==> config.mk <==
export PLATFORM = ihp-sg13g2
export DESIGN_NAME = timer_controller_flat
export DESIGN_NICKNAME = d
export VERILOG_FILES = /design/src/rtl/timer_pkg.sv /design/src/rtl/timer_controller_if.sv /design/src/rtl/prescale_counter.sv /design/src/rtl/timer_controller.sv /design/src/flat_wrapper.sv
export SDC_FILE = /design/constraint.sdc
export NUM_CORES = 1
export LEC_CHECK = 0
export BUFFER_PORTS_ARGS = -buffer_cell sg13g2_buf_2
export CORE_ASPECT_RATIO = 1.75
export CORE_MARGIN = 18
export CORE_UTILIZATION = 59
export DETAILED_ROUTE_END_ITERATION = 16
export GPL_TIMING_DRIVEN = 0
export MAX_ROUTING_LAYER = Metal4
export PLACE_DENSITY = 0.83
export REMOVE_ABC_BUFFERS = 1
export SLEW_MARGIN = 20
export SYNTH_ARGS = -nofsm -noshare
export SYNTH_HDL_FRONTEND = slang
export SYNTH_HIERARCHICAL = 1
export SYNTH_SLANG_ARGS = --single-unit
==> constraint.sdc <==
create_clock -name clock -period 3.9 [get_ports clock]
set_input_delay 1.17 -clock clock [delete_from_list [all_inputs] [get_ports clock]]
set_output_delay 1.17 -clock clock [all_outputs]
set_load 0.1 [all_outputs]
==> src/rtl/timer_pkg.sv <==
// Shared definitions for the timer controller: default widths and FSM state encoding.
package timer_pkg;

  localparam int unsigned TIMER_WIDTH          = 32;
  localparam int unsigned TIMER_PRESCALE_WIDTH = 16;

  typedef enum logic [1:0] {
    IDLE   = 2'd0,
    RUN    = 2'd1,
    PAUSED = 2'd2,
    DONE   = 2'd3
  } state_e;

endpackage

==> src/rtl/timer_controller_if.sv <==
// Configuration handshake, command and status bundle of the timer controller.
interface timer_controller_if #(
  parameter int unsigned WIDTH          = 32,
  parameter int unsigned PRESCALE_WIDTH = 16
);

  logic                      cfg_valid;
  logic                      cfg_ready;
  logic [WIDTH-1:0]          cfg_period;
  logic [PRESCALE_WIDTH-1:0] cfg_prescale;
  logic                      cfg_oneshot;
  logic                      start;
  logic                      pause;
  logic                      stop;
  logic                      tick;
  logic [WIDTH-1:0]          count_value;
  logic                      busy;
  logic                      done;
  logic                      err;

  modport master (
    output cfg_valid, cfg_period, cfg_prescale, cfg_oneshot, start, pause, stop,
    input  cfg_ready, tick, count_value, busy, done, err
  );

  modport slave (
    input  cfg_valid, cfg_period, cfg_prescale, cfg_oneshot, start, pause, stop,
    output cfg_ready, tick, count_value, busy, done, err
  );

endinterface

==> src/rtl/prescale_counter.sv <==
// Enable-gated prescale counter: counts 0..terminal, strobes tc_c on the terminal cycle.
module prescale_counter #(
  parameter int unsigned WIDTH = 16
) (
  input  logic             clock,
  input  logic             reset,
  input  logic             en,
  input  logic             clr,
  input  logic [WIDTH-1:0] terminal,
  output logic             tc_c
);

  logic [WIDTH-1:0] cnt_q;

  assign tc_c = en && (cnt_q == terminal);

  always_ff @(posedge clock or negedge reset) begin
    if (!reset) begin
      cnt_q <= '0;
    end else if (clr) begin
      cnt_q <= '0;
    end else if (en) begin
      cnt_q <= tc_c ? '0 : cnt_q + WIDTH'(1);
    end
  end

endmodule

==> src/rtl/timer_controller.sv <==
// Timer sequencer: latches a configuration, runs a prescaled main count in periodic or
// one-shot mode, and pulses tick on every wrap.
module timer_controller
  import timer_pkg::*;
#(
  parameter int unsigned WIDTH          = TIMER_WIDTH,
  parameter int unsigned PRESCALE_WIDTH = TIMER_PRESCALE_WIDTH
) (
  input  logic               clock,
  input  logic               reset,
  timer_controller_if.slave  bus
);

  state_e                    state_q;
  logic [WIDTH-1:0]          period_q;
  logic [PRESCALE_WIDTH-1:0] prescale_q;
  logic                      oneshot_q;
  logic [WIDTH-1:0]          count_q;
  logic                      tick_q;
  logic                      err_q;

  logic                      idle_like_c;
  logic                      accept_c;
  logic [WIDTH-1:0]          eff_period_c;
  logic                      launch_c;
  logic                      pre_en_c;
  logic                      pre_clr_c;
  logic                      pre_tc_c;

  // A config accepted on the same edge as start is the one the run uses.
  assign idle_like_c  = (state_q == IDLE) || (state_q == DONE);
  assign accept_c     = idle_like_c && bus.cfg_valid;
  assign eff_period_c = accept_c ? bus.cfg_period : period_q;
  assign launch_c     = idle_like_c && !bus.stop && !bus.pause && bus.start &&
                        (eff_period_c != '0);
  assign pre_en_c     = (state_q == RUN) && !bus.stop && !bus.pause;
  assign pre_clr_c    = bus.stop || launch_c;

  prescale_counter #(
    .WIDTH (PRESCALE_WIDTH)
  ) u_prescale (
    .clock    (clock),
    .reset    (reset),
    .en       (pre_en_c),
    .clr      (pre_clr_c),
    .terminal (prescale_q),
    .tc_c     (pre_tc_c)
  );

  // Sequencing FSM with registered main count and pulse outputs.
  always_ff @(posedge clock or negedge reset) begin
    if (!reset) begin
      state_q    <= IDLE;
      period_q   <= '0;
      prescale_q <= '0;
      oneshot_q  <= 1'b0;
      count_q    <= '0;
      tick_q     <= 1'b0;
      err_q      <= 1'b0;
    end else begin
      tick_q <= 1'b0;
      err_q  <= 1'b0;

      if (accept_c) begin
        period_q   <= bus.cfg_period;
        prescale_q <= bus.cfg_prescale;
        oneshot_q  <= bus.cfg_oneshot;
      end

      if (bus.stop) begin
        state_q <= IDLE;
        count_q <= '0;
      end else begin
        unique case (state_q)
          IDLE, DONE: begin
            if (!bus.pause && bus.start) begin
              if (launch_c) begin
                state_q <= RUN;
                count_q <= '0;
              end else begin
                err_q <= 1'b1;
              end
            end
          end
          RUN: begin
            if (bus.pause) begin
              state_q <= PAUSED;
            end else if (pre_tc_c) begin
              if (count_q == period_q - WIDTH'(1)) begin
                count_q <= '0;
                tick_q  <= 1'b1;
                if (oneshot_q) begin
                  state_q <= DONE;
                end
              end else begin
                count_q <= count_q + WIDTH'(1);
              end
            end
          end
          PAUSED: begin
            if (!bus.pause && bus.start) begin
              state_q <= RUN;
            end
          end
          default: state_q <= IDLE;
        endcase
      end
    end
  end

  assign bus.cfg_ready   = idle_like_c;
  assign bus.busy        = (state_q == RUN) || (state_q == PAUSED);
  assign bus.done        = (state_q == DONE);
  assign bus.tick        = tick_q;
  assign bus.err         = err_q;
  assign bus.count_value = count_q;

endmodule

==> src/flat_wrapper.sv <==
// flat-port wrapper written by rule: the top's interface ports become plain ports
module timer_controller_flat import timer_pkg::*;
#(
  parameter int unsigned WIDTH          = TIMER_WIDTH,
  parameter int unsigned PRESCALE_WIDTH = TIMER_PRESCALE_WIDTH
)
  (clock, reset, bus_cfg_valid, bus_cfg_period, bus_cfg_prescale, bus_cfg_oneshot, bus_start, bus_pause, bus_stop, bus_cfg_ready, bus_tick, bus_count_value, bus_busy, bus_done, bus_err);
  timer_controller_if #(.WIDTH(WIDTH), .PRESCALE_WIDTH(PRESCALE_WIDTH)) bus_i ();
  input  logic clock;
  input  logic reset;
  input wire logic [$bits(bus_i.cfg_valid)-1:0] bus_cfg_valid;
  input wire logic [$bits(bus_i.cfg_period)-1:0] bus_cfg_period;
  input wire logic [$bits(bus_i.cfg_prescale)-1:0] bus_cfg_prescale;
  input wire logic [$bits(bus_i.cfg_oneshot)-1:0] bus_cfg_oneshot;
  input wire logic [$bits(bus_i.start)-1:0] bus_start;
  input wire logic [$bits(bus_i.pause)-1:0] bus_pause;
  input wire logic [$bits(bus_i.stop)-1:0] bus_stop;
  output wire logic [$bits(bus_i.cfg_ready)-1:0] bus_cfg_ready;
  output wire logic [$bits(bus_i.tick)-1:0] bus_tick;
  output wire logic [$bits(bus_i.count_value)-1:0] bus_count_value;
  output wire logic [$bits(bus_i.busy)-1:0] bus_busy;
  output wire logic [$bits(bus_i.done)-1:0] bus_done;
  output wire logic [$bits(bus_i.err)-1:0] bus_err;
  assign bus_i.cfg_valid = bus_cfg_valid;
  assign bus_i.cfg_period = bus_cfg_period;
  assign bus_i.cfg_prescale = bus_cfg_prescale;
  assign bus_i.cfg_oneshot = bus_cfg_oneshot;
  assign bus_i.start = bus_start;
  assign bus_i.pause = bus_pause;
  assign bus_i.stop = bus_stop;
  assign bus_cfg_ready = bus_i.cfg_ready;
  assign bus_tick = bus_i.tick;
  assign bus_count_value = bus_i.count_value;
  assign bus_busy = bus_i.busy;
  assign bus_done = bus_i.done;
  assign bus_err = bus_i.err;
  timer_controller #(.WIDTH(WIDTH), .PRESCALE_WIDTH(PRESCALE_WIDTH)) u_core (.clock(clock), .reset(reset), .bus(bus_i));
endmodule
==> run summary <==
Run status = finished, violations left
Failing checks = fanout limit
Yosys warnings = 5
Clock-pin transition on the worst setup and hold timing paths = 30 ps
Dpl cell area = 0.01203 mm²
Fin. max-slew vios = 0
Root buffer cell = buf_8
VDD IR max = 2536 µV
Post-detailed-routing wire length = 22670 µm
Metal4 usage = 0.5047%
Worst min path class = register to register
Starting DRT DRC Count = 516
Max cap viols = 0
Dpl hpwl = 18080 µm
Largest area contributor in the netlist = dfrbpq_1
Worst EP arrival = 3870 ps
Post-route setup TNS = 0 ps
Tmin final = 3700 ps
Largest net degree at the start of global routing = 17
Antenna diode instance count = 0
DP Cell Count = 748
Core area = 0.01899 mm²
Die Area = 0.03099 mm²
CTS tree = built
Commonest non-fill, non-tap cells in the layout = dfrbpq_1, buf_2, mux2_1
Setup Skew = 7.569 ps
Clk sinks = 101
GRT overflow = 0
RSZ-0062 raised after global routing = false
Routed wire length per instance = 29.22 µm
Fillers = 909
Synthesized area per cell = 17.57 µm²
Hold_buf cts = 0
Post-route cell area = 0.01284 mm²
Yosys cell types = 35
P&R area growth vs syn = 12.73%
PD cells = 209.8 mW/mm²
Reported leakage power = 461.3 nW
Busiest grt layer = Metal2
Max Freq = 270.3 MHz
Metal3 Use GR = 13.61%
Post-CTS sizing = 0
H-tree Lvls = 4
Setup slack after layout = 200.1 ps
DR vias/cell = 6.839
DRC Markers = 0
Crit start category = input pin
Die width = 141.0 µm
Slew @ Worst Pin = 616.7 ps
Max-fanout violation count = 1
Top post-synthesis cells by area = dfrbpq_1, mux2_1, xor2_1
Port Buffers = 91
GRT Util Overall = 14.13%
Row cnt = 48
Yosys top cell area share = 43.45%
Via count of the first global-routing pass = 5166
Mapped Cells = 648
TritonRoute pass-1 iters = 5
Worst Setup Path Type = input pin to register
CP endpoint kind = register
Worst EP required = 4070 ps
Register bit total from synthesis = 101
Vias = 5307
Fraction of layout cells with a size suffix above 1 = 18.69%
RePlAce Congestion = 0.7000
Hold violation count in the final report = 0
Final setup vio count = 0
First-pass GRT wire length = 35340 µm
Mapped cell area = 0.01139 mm²
Most common cell after layout, fill and taps aside = dfrbpq_1
Part of the cycle the worst path needs = 94.87%
Tot Pwr = 2.693 mW
Well Taps = 0
Pre-CTS setup slack = -99.21 ps
Number of routed nets with antenna violations = 0
Die Height = 219.8 µm
Clock Path Buffers = 2
Crit-path max FO = 8
Max transition margin = 75.40%
I/O pin total = 92
Nets = 822
GR Layer Usage Metal2 = 28.43%
Initial core utilization = 59.98%
Worst-Skew Late Latency = 300 ps
Num CTS Buffers = 17
Register area share after synthesis = 43.45%
Initial antenna violation count = 0
Post-CTS Setup Repair Bufs = 0
Fin cells = 776
==> metrics by stage <==
step,util [%],hold slack [ps]
6_report,67.61,326.4
5_1_grt,67.61,334.1
4_1_cts,67.61,328.2
3_5_place_dp,63.35,320.1
3_3_place_gp,61.40,319.8
2_1_floorplan,-,299.3
==> sequential cells by signal, summed over array words and instances (netlist names) <==
signal                   cells
u_core/bus.count_value      32
u_core/bus.err               1
u_core/bus.tick              1
u_core/oneshot_q             1
u_core/period_q             32
u_core/prescale_q           16
u_core/state_q               2
u_core/u_prescale/cnt_q     16
==> cells by family after synthesis <==
group           count (synthesis)  share of synthesized area (%)
compound gates                 60                          5.542
xor+xnor                       82                          10.45
buf+inv                        66                          6.023
flops                         101                          43.45
mux                            61                          9.720
simple gates                  278                          24.81
==> routing by layer <==
layer	wire [µm]	up-vias
Metal1	-	2607
Metal2	12190	2458
Metal3	8996	242
Metal4	1484	0
Metal5	0	-
==> where the power goes <==
part	switching, mW	internal [mW]
registers	0.0535	1.47
clock network	0.308	0.622
logic	0.122	0.116
==> path summary, 6_finish.rpt <==
kind	from	to	slack, ps	cells after the start
min reg2reg	u_core/oneshot_q	u_core/oneshot_q	330	1
max in group asynchronous	reset	u_core/bus.count_value[28]	2020	5
max	bus_stop	u_core/bus.count_value[11]	200	13
min in group asynchronous	reset	u_core/period_q[30]	1200	2
max reg2reg	u_core/state_q[1]	u_core/bus.count_value[11]	860	13
min	u_core/oneshot_q	u_core/oneshot_q	330	1
==> synth_stat cells <==
cell,count
dfrbpq_1,101
mux2_1,61
xor2_1,56
nand2_1,39
nor2_1,30
nand3_1,29
buf_1,26
nor2_2,26
xnor2_1,26
inv_1,24
nor4_1,24
nand4_1,22
o21ai_1,19
a21oi_1,18
nor3_1,16
and4_1,13
or3_1,13
and3_1,11
nand2b_1,10
and2_1,9
nand3b_1,9
a22oi_1,8
nor2b_1,8
or4_1,8
buf_2,7
a21o_1,5
a21oi_2,5
a221oi_1,5
buf_16,5
or2_1,5
nor4_2,4
buf_4,2
buf_8,2
nor3_2,1
or3_2,1
==> final cells by class <==
type | instances | area [µm²] | area share [%]
Clock buffer | 17 | 749.3 | 5.837
Clock inverter | 11 | 59.88 | 0.4664
Inverter | 24 | 130.6 | 1.018
Multi-Input combinational cell | 481 | 5753 | 44.82
Sequential cell | 101 | 4948 | 38.54
Timing Repair Buffer | 142 | 1196 | 9.314
==> critical path: stages <==
cell and delay [ps]:
buf_2 90, nor4_1 530, inv_1 270, nor2_1 180
mux2_1 140, nand2b_1 80, nor4_1 140, nand4_1 180
o21ai_1 200, buf_1 290, buf_1 230, buf_1 280
nor2_2 90
Note: power is estimated with default switching activity, not from simulation.
